===== config.mk =====
export PLATFORM = asap7
export DESIGN_NAME = byte_assembly_register
export DESIGN_NICKNAME = d
export VERILOG_FILES = /design/src/rtl/byte_assembly_register_pkg.sv /design/src/rtl/byte_lane_sel.sv /design/src/rtl/byte_assembly_register.sv
export SDC_FILE = /design/constraint.sdc
export NUM_CORES = 1
export LEC_CHECK = 0
export ABC_AREA = 1
export BUFFER_PORTS_ARGS = -buffer_cell BUFx2_ASAP7_75t_R
export CORE_MARGIN = 1
export CORE_UTILIZATION = 55
export CORNER = WC
export CTS_CLUSTER_SIZE = 16
export DETAILED_ROUTE_END_ITERATION = 8
export PLACE_DENSITY = 0.78
export SLEW_MARGIN = 20
export SYNTH_ARGS = -nofsm -noshare
export SYNTH_HDL_FRONTEND = slang
export SYNTH_SLANG_ARGS = --single-unit

===== constraint.sdc =====
# times in ps, capacitances in fF
create_clock -name Clock -period 490 [get_ports Clock]
set_input_delay 73.5 -clock Clock [delete_from_list [all_inputs] [get_ports Clock]]
set_output_delay 73.5 -clock Clock [all_outputs]
set_load 1 [all_outputs]

===== src/rtl/byte_assembly_register_pkg.sv =====
// Shared types for the byte assembly register: FSM states, direct-mode selects,
// and the counter-width helper.
package byte_asm_pkg;

    typedef enum logic [1:0] {
        IDLE    = 2'd0,
        COLLECT = 2'd1,
        EXTEND  = 2'd2
    } state_t;

    localparam logic [2:0] FS_SEXT = 3'b000;
    localparam logic [2:0] FS_ZEXT = 3'b001;
    localparam logic [2:0] FS_SHL  = 3'b010;
    localparam logic [2:0] FS_SHR  = 3'b011;
    localparam logic [2:0] FS_CLR  = 3'b100;

    // Bits needed to hold the values 0..n inclusive.
    function automatic int clog2p1(input int n);
        return $clog2(n + 1);
    endfunction

endpackage


===== src/rtl/byte_lane_sel.sv =====
// Purpose: maps burst byte index to a one-hot lane write enable.
// Latency: combinational.
// Backpressure: none; gated by the caller's accept strobe.
module byte_lane_sel #(
    parameter int NBYTES        = 4,
    parameter int CNT_W         = 3,
    parameter bit LITTLE_ENDIAN = 1'b1
) (
    input  logic [CNT_W-1:0]  cnt,
    input  logic [CNT_W-1:0]  len,
    output logic [NBYTES-1:0] lane_we
);

    logic [CNT_W-1:0] lane;

    always_comb begin
        lane    = LITTLE_ENDIAN ? cnt : (len - cnt - CNT_W'(1));
        lane_we = '0;
        for (int i = 0; i < NBYTES; i++) begin
            lane_we[i] = (lane == CNT_W'(i));
        end
    end

endmodule


===== src/rtl/byte_assembly_register.sv =====
// Purpose: byte-wide data register with direct load/shift modes and a handshaked burst assembler.
// Latency: direct modes 1 cycle; Done 2 cycles after the last burst byte is accepted.
// Backpressure: Ready high only in COLLECT; BYTE_ASM_SEXT_EN selects sign- over zero-extension.
module byte_assembly_register
    import byte_asm_pkg::*;
#(
    parameter int  BYTE_W        = 8,
    parameter int  NBYTES        = 4,
    parameter bit  LITTLE_ENDIAN = 1'b1,
    localparam int WIDTH         = BYTE_W * NBYTES,
    localparam int CNT_W         = clog2p1(NBYTES)
) (
    input  logic              Clock,
    input  logic              Reset,
    input  logic [BYTE_W-1:0] I,
    input  logic              E,
    input  logic [2:0]        FunSel,
    input  logic              Start,
    input  logic [CNT_W-1:0]  Len,
    input  logic              Valid,
    output logic              Ready,
    output logic              Busy,
    output logic              Done,
    output logic              Err,
    output logic [WIDTH-1:0]  DROut
);

    state_t            state, state_nxt;
    logic [CNT_W-1:0]  cnt, len;
    logic [NBYTES-1:0] lane_we;
    logic              len_ok;
    logic              accept;
    logic              last_byte;

    assign len_ok    = (Len != '0) && (Len <= CNT_W'(NBYTES));
    assign accept    = (state == COLLECT) && Valid;
    assign last_byte = (cnt == len - CNT_W'(1));
    assign Ready     = (state == COLLECT);
    assign Busy      = (state != IDLE);

    byte_lane_sel #(
        .NBYTES        (NBYTES),
        .CNT_W         (CNT_W),
        .LITTLE_ENDIAN (LITTLE_ENDIAN)
    ) u_lane_sel (
        .cnt     (cnt),
        .len     (len),
        .lane_we (lane_we)
    );

`ifdef BYTE_ASM_SEXT_EN
    logic             sign_bit;
    logic [WIDTH-1:0] ext_val;

    // Lanes at or above len replicate the top bit of the most significant collected lane.
    always_comb begin
        sign_bit = 1'b0;
        ext_val  = DROut;
        for (int i = 0; i < NBYTES; i++) begin
            if (CNT_W'(i) == len - CNT_W'(1)) sign_bit = DROut[i*BYTE_W + BYTE_W - 1];
        end
        for (int i = 0; i < NBYTES; i++) begin
            if (CNT_W'(i) >= len) ext_val[i*BYTE_W +: BYTE_W] = {BYTE_W{sign_bit}};
        end
    end
`endif

    always_comb begin
        state_nxt = state;
        case (state)
            IDLE:    if (Start && len_ok) state_nxt = COLLECT;
            COLLECT: if (accept && last_byte) state_nxt = EXTEND;
            EXTEND:  state_nxt = IDLE;
            default: state_nxt = IDLE;
        endcase
    end

    always_ff @(posedge Clock or negedge Reset) begin
        if (!Reset) begin
            state <= IDLE;
            cnt   <= '0;
            len   <= '0;
            DROut <= '0;
            Done  <= 1'b0;
            Err   <= 1'b0;
        end else begin
            state <= state_nxt;
            Done  <= (state == EXTEND);
            Err   <= (state == IDLE) && Start && !len_ok;
            case (state)
                IDLE: begin
                    if (Start) begin
                        if (len_ok) begin
                            DROut <= '0;
                            cnt   <= '0;
                            len   <= Len;
                        end
                    end else if (E) begin
                        case (FunSel)
                            FS_SEXT: DROut <= {{(WIDTH-BYTE_W){I[BYTE_W-1]}}, I};
                            FS_ZEXT: DROut <= {{(WIDTH-BYTE_W){1'b0}}, I};
                            FS_SHL:  DROut <= {DROut[WIDTH-BYTE_W-1:0], I};
                            FS_SHR:  DROut <= {I, DROut[WIDTH-1:BYTE_W]};
                            FS_CLR:  DROut <= '0;
                            default: ;
                        endcase
                    end
                end
                COLLECT: begin
                    if (accept) begin
                        for (int i = 0; i < NBYTES; i++) begin
                            if (lane_we[i]) DROut[i*BYTE_W +: BYTE_W] <= I;
                        end
                        cnt <= cnt + CNT_W'(1);
                    end
                end
                EXTEND: begin
`ifdef BYTE_ASM_SEXT_EN
                    DROut <= ext_val;
`endif
                end
                default: ;
            endcase
        end
    end

endmodule


### Yosys cells after proc, flatten, opt, wreduce, memory -nomap -nowiden

Index checks and enable logic that the tools add are counted.
W data, S select, Z words.

* $add $sub $neg: 2
* $lt $le $gt $ge: 1
* equal/unequal tests: 22
* muxes and demuxes: 17
* reductions and logical operators: 20

Operator list (number)
* $pmux W32 S5: 1
* $mux W32: 4
* $pmux W32 S2: 1
* $mux W8: 4
* $reduce_and A6 Y1: 4
* $eq A3 B2 Y1 const B: 4
* $ne A2 B1 Y1 const B: 6
* $mux W3: 3
* $ne A7 B2 Y1 const B: 1
* $eq A3 B1 Y1 const B: 2
* $logic_and A1 B1 Y1: 6
* $logic_not A3 Y1: 2
* $ne A2 B2 Y1 const B: 3
* $ne A3 B3 Y1 const B: 2
* $pmux W3 S2: 1
* $mux W2: 2
* $pmux W2 S2: 1
* $reduce_and A4 Y1: 1
* $reduce_bool A2 Y1: 2
* $add A3 B1 Y3 const B: 1
* $eq A3 B3 Y1: 1
* $eq A3 B3 Y1 const B: 1
* $le A3 B3 Y1 const B: 1
* $reduce_and A3 Y1: 1
* other kinds (7): 7

* register bits after elaboration: 42
* output and inout bits: 36

### Depth between registers and ports, before layout

Gate-level depths: netlist of run 1.

* depth in word-level cells: 5
* mapped depth: 9
* depth with buffers taken out: 7

### By module

From an unflattened synthesis of run 1, not the netlist that was laid out.

* cells, all modules: 397
* area total of the unflattened synthesis: 51.351 um2

Modules (own cells, without submodules)
* byte_assembly_register: times used 1, cells each 390, area each 50.447 um2, seq. area each 15.921 um2
* byte_lane_sel: times used 1, cells each 7, area each 0.904 um2, seq. area each 0.000 um2

### Worst setup path after synthesis of run 1

No wires, ideal clock.

* path type: register to register
* from: reg state[1]
* to: reg DROut[0]
* setup time: 37.0 ps
* arrival: 343.1 ps
* data required time: 453.0 ps
* slack: 110.0 ps
* cell stages (with the launch flop): 8
* path buffers: 2
* clock period less this slack: 380.0 ps
* cells stage by stage: DFFASRHQNx1 -> INVx3 -> NOR2x2 -> OA21x2 -> BUFx4f -> OR2x2 -> BUFx6f -> OAI21x1

* longest elaborated chain between the ends: 4

Ends and longest elaborated chain
* start, declared: RTL line byte_assembly_register.sv:28 `state_t state, state_nxt;`
* start signal, assigned: RTL line byte_assembly_register.sv:87 `state <= state_nxt;`
* $eq A2 B1 Y1 (*)
* named net Ready: RTL line byte_assembly_register.sv:21 `output logic Ready,`
* $logic_and A1 B1 Y1: RTL line byte_assembly_register.sv:36 `assign accept = (state == COLLECT) && Valid;`
* $ne A2 B1 Y1 (no line)
* $reduce_and A6 Y1 (no line)
* end signal, assigned: RTL line byte_assembly_register.sv:100 `FS_SEXT: DROut <= {{(WIDTH-BYTE_W){I[BYTE_W-1]}}, I};`
* end signal, assigned: RTL line byte_assembly_register.sv:101 `FS_ZEXT: DROut <= {{(WIDTH-BYTE_W){1'b0}}, I};`
* end signal, assigned: RTL line byte_assembly_register.sv:102 `FS_SHL: DROut <= {DROut[WIDTH-BYTE_W-1:0], I};`
* end, declared: RTL line byte_assembly_register.sv:25 `output logic [WIDTH-1:0] DROut`

Mark *: on every way through the listed nets, which the timed path passes. The rest lies on a longest branch.
A chain may end at the register's enable or synchronous reset.

### Final worst setup path of run 1

* from: reg cnt[0]
* to: reg DROut[16]

* longest elaborated chain between the ends: 3

Ends and longest elaborated chain
* start, declared: RTL line byte_assembly_register.sv:29 `logic [CNT_W-1:0] cnt, len;`
* start signal, assigned: RTL line byte_assembly_register.sv:114 `cnt <= cnt + CNT_W'(1);`
* $eq A3 B2 Y1: RTL line byte_lane_sel.sv:20 `lane_we[i] = (lane == CNT_W'(i));`
* $ne A2 B1 Y1 (no line)
* $reduce_and A6 Y1 (no line)

Every way passes these cells.

==> key figures, run 1 <==
Clock network
  – Max Buffers Root-to-Sink: 2
  – Sink Count: 42
  – Skew-Pair Late Insertion Delay: 82 ps
  – Htree depth: 2
  – PostCTS Resize Cnt: 0
  – Root Driver: BUFx2
  – CTS tree: done
  – Clk slew on worst S/H paths: between 50 and 60 ps
  – Post-CTS Setup Inserts: 0
  – Hold Buf Count CTS: 0
  – CTS Buf Count: 5

Finish
  – Most common cell after layout, fill and taps aside: OAI21x1
  – Share of layout cells above drive strength 1: 20.6%
  – Final Instance Area: 58.0 µm²
  – Non-Filler Instances: 555
  – # nets final: 504
  – Number of diodes: 0
  – Synth-to-Final Area Change: 12.2%
  – Most frequent cells in the layout: OAI21x1 (71), BUFx2 (70), NOR2x1 (58)

Logic synthesis
  – Synthesized area per cell: 0.130 µm²
  – Seq/Total Area, Yosys: 30.8%
  – Xor-xnor portion of the synthesized cell area: 0.931%
  – Synth warn: 1
  – Netlist Area Pre-Place: approximately 52 µm²
  – Compound-gate portion of the synthesized area: 27.5%
  – Largest family of logic cells by synthesized area: simple AND/OR/NAND/NOR gates
  – Post-synthesis simple-gate area fraction: 29.4%
  – Unique masters post-synth: 29
  – Adder-cell share of the synthesized area: 0%
  – Post-Synthesis Cells: 397
  – FF+latch count, synth: 42

Setup path
  – CP max stage cell: DFFASRHQNx1
  – Reg2Reg Depth: 5
  – Worst Path Required: 543 ps
  – CP Data Arrival Time: between 400 and 500 ps
  – CP Launch Type: flop
  – Worst-path cell chain: INVx2 -> OR3x1 -> AND2x2 -> OR2x6 -> OAI21x1
  – Setup CP Type: reg2reg
  – Worst Path Max Fanout: 9
  – Worst setup EP type: flop
  – Worst path max stage delay: 139 ps

Placement
  – Dpl cells: 548
  – Dpl cell area: 57.5 µm²
  – IO buf count: 54
  – Detail Placement HPWL: 822 µm
  – Placer Congestion: approximately 0.55

Global routing
  – Largest net degree at the start of global routing: 33
  – Vias in the first global route: 3616
  – GRT Resource Usage Total: 10.2%
  – First-pass GRT wire length: 1.78 mm
  – Total grt overflow: 0

Job
  – Max cap viols: 0

STA
  – Relative slew slack: 33.4%
  – Worst Tran Pin Value: around 210 ps
  – Worst Skew: between 8 and 9 ps
  – Final Hold Viols: 0
  – Slew Viols, Final: 0
  – RSZ-0062 raised after global routing: false
  – Final number of setup-violating endpoints: 0
  – Crit path time final: around 410 ps
  – Max Freq: 2.44 GHz
  – Period utilization: 83.6%
  – TNS Setup: 0 ps

Floorplanning
  – Die Y: approximately 12 µm
  – Core Rows: 35
  – Num ports: 55
  – Core ar.: 91.3 µm²
  – Initial Util: 56.6%
  – Width of the die: 11.7 µm
  – Die ar.: 137 µm²

Pwr
  – Maximum VDD drop: 3.21 mV
  – Leak: approximately 520 nW
  – Tot Pwr: ~0.53 mW
  – Cell Pwr Density: 9220 mW/mm²

Outcome
  – Status: finished clean

Route
  – DRT iter0 DRCs: between 60 and 70
  – Post-DRT Antenna Nets: 0
  – Wire length per cell: 1.98 µm
  – Total wire length: 1.10 mm
  – Total number of vias: 3718
  – Pre-antenna DRT Iters: 3
  – # DRC: 0
  – Vias/cell: 6.70

Worst hold path
  – Min-Delay Path Class: in2async
==> stage by stage <==
step	worst slack [ps]	util [%]	hold slack, ps
2_1_floorplan	110	-	45.3
3_3_place_gp	64.3	62.5	109
3_5_place_dp	55.0	62.9	110
4_1_cts	82.3	63.5	9.46
5_1_grt	63.8	63.5	9.61
6_report	80.1	63.5	9.53
==> flip-flops by register name, summed over array words and instances (netlist names) <==
name,count
state,2
cnt,3
len,3
Done,1
Err,1
DROut,32
==> layer usage <==
metal	GRT usage, %	up-vias	routed length, µm
M7	0	-	0
M6	0	0	0
M5	2.34	0	38
M4	2.59	41	112
M3	22.1	226	576
M2	22.4	2042	373
M1	-	1409	-
==> worst max-delay path, delay by kind of cell (launching register included) <==
family | cells | cell delay (ps)
flip-flops | 1 | 139
buffers and inverters | 1 | 34
AND/OR/NAND/NOR | 3 | 181
AO/OA/AOI/OAI | 1 | 25
==> cells by family after synthesis <==
logic type	Yosys count
xor gates and xnor gates	3
buffers and inverters	83
DFF	42
AOI/OAI and AO/OA	121
and+or+nand+nor	147
other	1
==> final timing paths <==
kind / startpoint / endpoint / slack (ps)
worst min-delay path: Reset / len[1] / 10
min in group Clock: Len[0] / len[0] / 15
worst min register to register: DROut[24] / DROut[24] / 109
max in group asynchronous: Reset / DROut[11] / 343
worst max-delay path: cnt[0] / DROut[16] / 80
worst max register to register: cnt[0] / DROut[16] / 80
==> report_power, final <==
group,internal [mW],switching (mW),total (mW)
combinational,0.125,0.219,0.344
sequential,0.118,0.0361,0.154
clock,0.0113,0.0253,0.0366
==> Yosys cell counts <==
master,n,area share (%)
DFFASRHQNx1,42,31
AND3x1,12,2.0
BUFx3,6,1.0
AO21x1,3,0.51
OA21x2,4,0.79
BUFx12f,3,1.5
XOR2x2,2,0.62
OAI22x1,8,2.3
OR3x1,3,0.51
INVx2,2,0.23
BUFx6f,6,1.7
NOR2x2,2,0.56
NAND2x2,3,0.85
AND4x1,1,0.20
NOR2x1,58,9.8
OR2x2,3,0.51
OAI21x1,71,16
TIEHIx1,1,0.085
OR2x6,1,0.34
BUFx2,8,1.1
XNOR2x2,1,0.31
NAND2x1,34,5.8
NOR3x1,24,7.4
AOI21x1,35,7.9
AND2x2,5,0.85
INVx3,1,0.14
BUFx4f,5,1.1
NAND3x2,1,0.56
INVx1,52,4.4
==> cell type report <==
class	count	area (µm²)
fillers	525	33.4
flip-flops and latches	42	15.9
inverters	55	2.46
multi-input cells	271	29.9
well taps	70	2.04
tie cells	42	1.84
repair buffers	68	5.32
clock buffers	7	0.510
Power figures use the tool's default switching activity.
==> run 2: changes to the inputs <==
- ABC_AREA: 1 -> 0
- PLACE_DENSITY: 0.78 -> 0.79
- clock period: 490 -> 410 ps (I/O delays scaled with it)
==> key figures, run 2 <==
Logic synthesis
  – Top area cells in the synthesized netlist: DFFASRHQNx1 (37%), AOI21x1 (8.9%), OA211x2 (8.6%)
  – Unique masters post-synth: 30
  – Ys flop type: DFFASRHQNx1
  – Synth top area share: 36.7%
  – Synthesized area per cell: 0.129 µm²
  – Seq/Total Area, Yosys: 36.7%
  – Top-count cell post-synth: INVx1
  – Synth warn: 1
  – Post-Synthesis Cells: roughly 340
  – Post-synth top area cell: DFFASRHQNx1
  – FFs w/ async S/R, synth: 100%
  – Most frequent cells after synthesis: INVx1 (52), DFFASRHQNx1 (42), AOI21x1 (33), OA21x2 (33), OA211x2 (32)
  – FF+latch count, synth: 42
  – Netlist Area Pre-Place: 43.3 µm²

Clock network
  – Skew-Pair Late Insertion Delay: 85 ps
  – CTS Buf Count: 5
  – Max Buffers Root-to-Sink: 2
  – Htree depth: 2
  – CTS tree: done
  – Clk slew on worst S/H paths: 61 ps
  – Root Driver: BUFx2
  – Sink Count: 42

Setup path
  – Worst Path Max Fanout: 8
  – Most used cell, CP: BUFx3
  – Worst-path cell chain: BUFx3 -> NAND3x1 -> AO21x1 -> BUFx3 -> AND4x2 -> OA211x2 -> AOI21x1
  – Worst path max stage delay: 121 ps
  – Setup CP Type: reg2reg
  – Worst Path Required: between 400 and 500 ps
  – R2r setup slk: 3 ps
  – Reg2reg end: DROut[23]
  – Reg2Reg Depth: 7
  – Reg2reg start: state[1]
  – Worst setup EP type: flop
  – CP Data Arrival Time: roughly 460 ps
  – CP Launch Type: flop
  – CP max stage cell: DFFASRHQNx1

Route
  – M4 Wirelength: 114 µm
  – M3 WL: 473 µm
  – Total wire length: 954 µm
  – Pre-antenna DRT Iters: 4
  – # DRC: 0
  – Post-DRT Antenna Nets: 0
  – Vias/cell: just under 7
  – DRT M2 WL: 338 µm
  – Wire length per cell: 1.83 µm
  – DRT iter0 DRCs: 87
  – Total number of vias: 3522

Pwr
  – Sw Ratio: 40.2%
  – Combinational group share of total power: 60.5%
  – Maximum VDD drop: 3.56 mV
  – Sequential power share: 31.3%
  – Cell Pwr Density: roughly 13000 mW/mm²
  – Clk pwr share: 8.2%
  – Leak: between 500 and 600 nW
  – Power Internal: ~0.43 mW
  – Tot Pwr: approximately 0.71 mW
  – NetSw: approximately 0.29 mW

STA
  – Relative slew slack: 58.0%
  – Final number of setup-violating endpoints: 0
  – Worst Skew: between 10 and 15 ps
  – TNS Setup: 0 ps
  – Final hold slack: 3.00 ps
  – Final Hold Viols: 0
  – RSZ-0062 raised after global routing: true
  – Worst Tran Pin Value: 134 ps
  – Period utilization: 99.2%
  – Max Freq: 2.46 GHz
  – Crit path time final: 407 ps
  – Slew Viols, Final: 0

Finish
  – Final Instance Area: 53.4 µm²
  – Area of the multi-input gates: 23.0 µm²
  – # nets final: between 400 and 500
  – Max reg flops: 32
  – Most common cell after layout, fill and taps aside: BUFx2
  – Top flop regs: DROut: 32 flops, cnt: 3 flops, len: 3 flops
  – Synth-to-Final Area Change: 23.1%
  – Filler cell count: around 420
  – Largest register by flop count: DROut
  – Number of diodes: 0
  – Share of layout cells above drive strength 1: 45.6%
  – Register area: 15.9 µm²
  – Most frequent cells in the layout: BUFx2 (82), INVx1 (52), DFFASRHQNx1 (42), TIEHIx1 (42)

Placement
  – Detail Placement HPWL: 690 µm
  – IO buf count: 54
  – Placer Congestion: 0.562
  – Dpl cell area: 51.3 µm²

Job
  – Max cap viols: 0

Global routing
  – First-pass GRT wire length: 1.52 mm
  – GRT Resource Usage Total: under 10%
  – Largest net degree at the start of global routing: 33
  – Total grt overflow: 0
  – Vias in the first global route: around 3200

Floorplanning
  – Core Rows: 32
  – Die ar.: 118 µm²
  – Core ar.: 76.0 µm²
  – Width of the die: 10.9 µm
  – Die Y: about 11 µm
  – Num ports: 55
  – Initial Util: between 50 and 60%

Outcome
  – Status: finished clean

Worst hold path
  – Min-Delay Path Class: in2async
==> run 2: cell types whose count changed after synthesis, moves of 23 or more <==
| cell | previous run | this run |
|---|---|---|
| AO21x1 | 3 | 26 |
| NOR2x1 | 58 | 3 |
| OAI21x1 | 71 | 3 |
| OA211x2 | 0 | 32 |
| NOR3x1 | 24 | 1 |
| OA21x2 | 4 | 33 |
==> run 2: final cells by class <==
cell class | instances | area share (%)
clock inverter | 1 | 0.137
tie | 42 | 3.44
inverter | 55 | 4.67
clock buffer | 7 | 1.45
sequential | 42 | 29.8
multi-input combinational | 218 | 43.1
timing repair buffer | 93 | 13.9
tap | 64 | 3.50
==> run 2: metrics by stage <==
stage	util, %	cells	setup WS (ps)
2_1_floorplan	-	377	25.2
3_3_place_gp	67.4	502	-13.1
3_5_place_dp	67.4	502	-19.3
4_1_cts	69.3	515	-7.65
5_1_grt	70.2	522	-6.23
6_report	70.2	522	3.32
==> run 2: cell families (layout without fill, tap and decap cells) <==
family,after synthesis,after routing,synth area share (%)
AO/OA/AOI/OAI,133,134,33.7
AND/OR/NAND/NOR,80,80,17.2
flip-flops,42,42,36.7
buffers and inverters,76,156,10.8
other,1,42,0.101
XOR/XNOR,4,4,1.48
==> run 2: timing repair <==
item,4_1_cts,5_1_grt
hold buffers,1,0
cloned,0,1
hold endpoints to repair,16,0
gates resized for setup,5,5
setup buffers,4,6
pin swaps,0,10
endpoints found under the setup margin,34,16
==> run 2: power by group through the flow <==
| stage | Combinational [mW] | Sequential, mW | Clock, mW |
|---|---|---|---|
| detailed placement | 0.408 | 0.228 | 0 |
| finish | 0.432 | 0.223 | 0.0587 |
| global placement | 0.404 | 0.227 | 0 |
| CTS | 0.420 | 0.223 | 0.0588 |
| global route | 0.451 | 0.227 | 0.0621 |
| floorplan | 0.311 | 0.212 | 0 |
==> run 2: worst max path at each step <==
stage,start,to,slack [ps]
after floorplan,state[0],DROut[0],25
after global placement,state[0],DROut[5],-13
after detailed placement,state[0],DROut[1],-19
after CTS,state[0],DROut[5],-8
after global routing,state[1],DROut[31],-6
final,state[1],DROut[23],3
==> run 2: metal layers <==
layer	up-vias	share of wire, %	GRT usage, %
M1	1356	-	-
M4	40	12	2.74
M2	1878	35	22.8
M3	248	50	19.5
M7	-	0	0
M5	0	2.8	2.29
M6	0	0	0
==> run 2: critical path: cells and delay by family (launching register included) <==
family	cells	cell delay, ps
AND/OR/NAND/NOR	2	55
buffers and inverters	2	77
AO/OA/AOI/OAI	3	123
flip-flops	1	121
==> run 3: changes to the inputs <==
- CTS_BUF_LIST: not set -> BUFx16f_ASAP7_75t_R
- REMOVE_ABC_BUFFERS: not set -> 1
==> key figures, run 3 (synthesis results as in run 2) <==
Outcome
  – Status: finished clean

Placement
  – Pre-CTS setup slack: -3.88 ps
  – Dpl cells: 494
  – IO buf count: 54
  – Detail Placement HPWL: 691 µm
  – Placer Congestion: 0.554

Global routing
  – Vias in the first global route: 3195
  – Largest net degree at the start of global routing: 33
  – Total grt overflow: 0
  – GRT Resource Usage Total: under 10%
  – First-pass GRT wire length: 1.53 mm

STA
  – RSZ-0062 raised after global routing: true
  – Setup slack after layout: 8.18 ps
  – Worst Tran Pin Value: 179 ps
  – Period utilization: just under 100%
  – Max Freq: 2.49 GHz
  – Relative slew slack: 44.1%
  – Final Hold Viols: 0
  – Crit path time final: 402 ps
  – Worst Skew: 3.61 ps
  – Slew Viols, Final: 0
  – Final number of setup-violating endpoints: 0

Finish
  – Most common cell after layout, fill and taps aside: BUFx2
  – Max reg flops: 32
  – Largest register by flop count: DROut
  – # nets final: 458
  – Most frequent cells in the layout: BUFx2 (70), INVx1 (52), DFFASRHQNx1 (42), TIEHIx1 (42)
  – Top flop regs: DROut: 32 flops, cnt: 3 flops, len: 3 flops
  – Number of diodes: 0
  – Share of layout cells above drive strength 1: 43.2%
  – Non-Filler Instances: 504
  – Synth-to-Final Area Change: 21.5%

Route
  – Pre-antenna DRT Iters: 3
  – DRT M2 WL: 327 µm
  – M4 Wirelength: 106 µm
  – Vias/cell: approximately 7
  – Post-DRT Antenna Nets: 0
  – Total number of vias: 3565
  – Wire length per cell: between 1.5 and 2 µm
  – # DRC: 0
  – M3 WL: 494 µm
  – DRT iter0 DRCs: 77
  – Total wire length: 969 µm

Setup path
  – CP Data Arrival Time: 340 ps
  – Worst Path Required: about 350 ps
  – Setup CP Type: reg2out
  – CP Launch Type: flop
  – Worst Path Max Fanout: 6
  – Worst setup EP type: primary output

Floorplanning
  – Core ar.: between 70 and 80 µm²
  – Width of the die: 10.9 µm
  – Initial Util: 57.0%
  – Core Rows: 32
  – Num ports: 55
  – Die Y: 10.9 µm
  – Die ar.: 118 µm²

Clock network
  – CTS Buf Count: 5
  – Hold Buf Count CTS: 0
  – CTS tree: done
  – Skew-Pair Late Insertion Delay: 56 ps
  – Htree depth: 2
  – Sink Count: 42
  – Max Buffers Root-to-Sink: 2
  – Root Driver: BUFx16f
  – Clk slew on worst S/H paths: 16 ps

Pwr
  – Maximum VDD drop: roughly 4.2 mV
  – Cell Pwr Density: approximately 14000 mW/mm²
  – Leak: around 510 nW

Worst hold path
  – Min-Delay Path Class: in2async

Job
  – Max cap viols: 0
## run 3: cell types whose count changed in the layout (fill, tap and decap cells not counted), moves of 3 or more
| cell | change |
|---|---|
| BUFx2 | -12 |
| BUFx3 | -6 |
| BUFx16f | +5 |
| BUFx6f | -4 |
| AND4x1 | +3 |
| AND4x2 | -3 |
## run 3: area by class of cell
type	instances	area, µm²
clock buffer	5	1.60
clock inverter	3	0.204
fill	446	23.4
inverter	55	2.49
multi-input combinational	218	23.1
sequential	42	15.9
tap	64	1.87
tie	42	1.84
timing repair buffer	75	5.69
## run 3: final timing paths
| check | from | endpoint | slack (ps) | cells past startpoint |
|---|---|---|---|---|
| hold / removal | Reset | DROut[26] | 39 | 1 |
| setup / recovery | state[1] | Ready | 8 | 4 |
| setup reg to reg | state[1] | cnt[1] | 9 | 6 |
| hold reg to reg | DROut[4] | DROut[4] | 89 | 1 |
| max in group asynchronous | Reset | DROut[25] | 243 | 2 |
| min in group Clock | Len[2] | len[2] | 50 | 3 |
## run 3: critical path: stages (launching register included)
cell         delay, ps
DFFASRHQNx1        122
BUFx2               51
NAND2x1             42
INVx2               31
BUFx2               37
## run 3: timing repair
item,4_1_cts,5_1_grt
gates cloned,0,1
endpoints found under the setup margin,9,32
setup buffers,0,1
resized for setup,0,6
## run 3: per-layer routing
layer | global-route usage [%] | share of wire [%] | vias to the layer above
M3 | 20.6 | 51 | 271
M4 | 2.57 | 11 | 46
M5 | 3.51 | 4.1 | 0
M7 | 0 | 0 | -
M6 | 0 | 0 | 0
M1 | - | - | 1320
M2 | 21.2 | 34 | 1928
## run 3: report_power, final
part | switching (mW) | internal, mW | leakage, nW
registers | 0.0541 | 0.169 | 103
logic | 0.197 | 0.206 | 367
clock network | 0.0401 | 0.0677 | 38.2
total | 0.291 | 0.443 | 509
## run 3: per-stage QoR
step	area (µm²)	hold WS, ps	total power, mW	util, %	TNS, ps
CTS	52.2	41.8	0.724	68.7	-19.1
finish	52.7	39.1	0.734	69.2	0
floorplan	43.0	33.3	0.505	-	-1346
global route	52.7	44.7	0.761	69.2	-2.39
detailed placement	50.4	89.5	0.617	66.3	-18.8
global placement	50.4	88.5	0.610	66.3	0
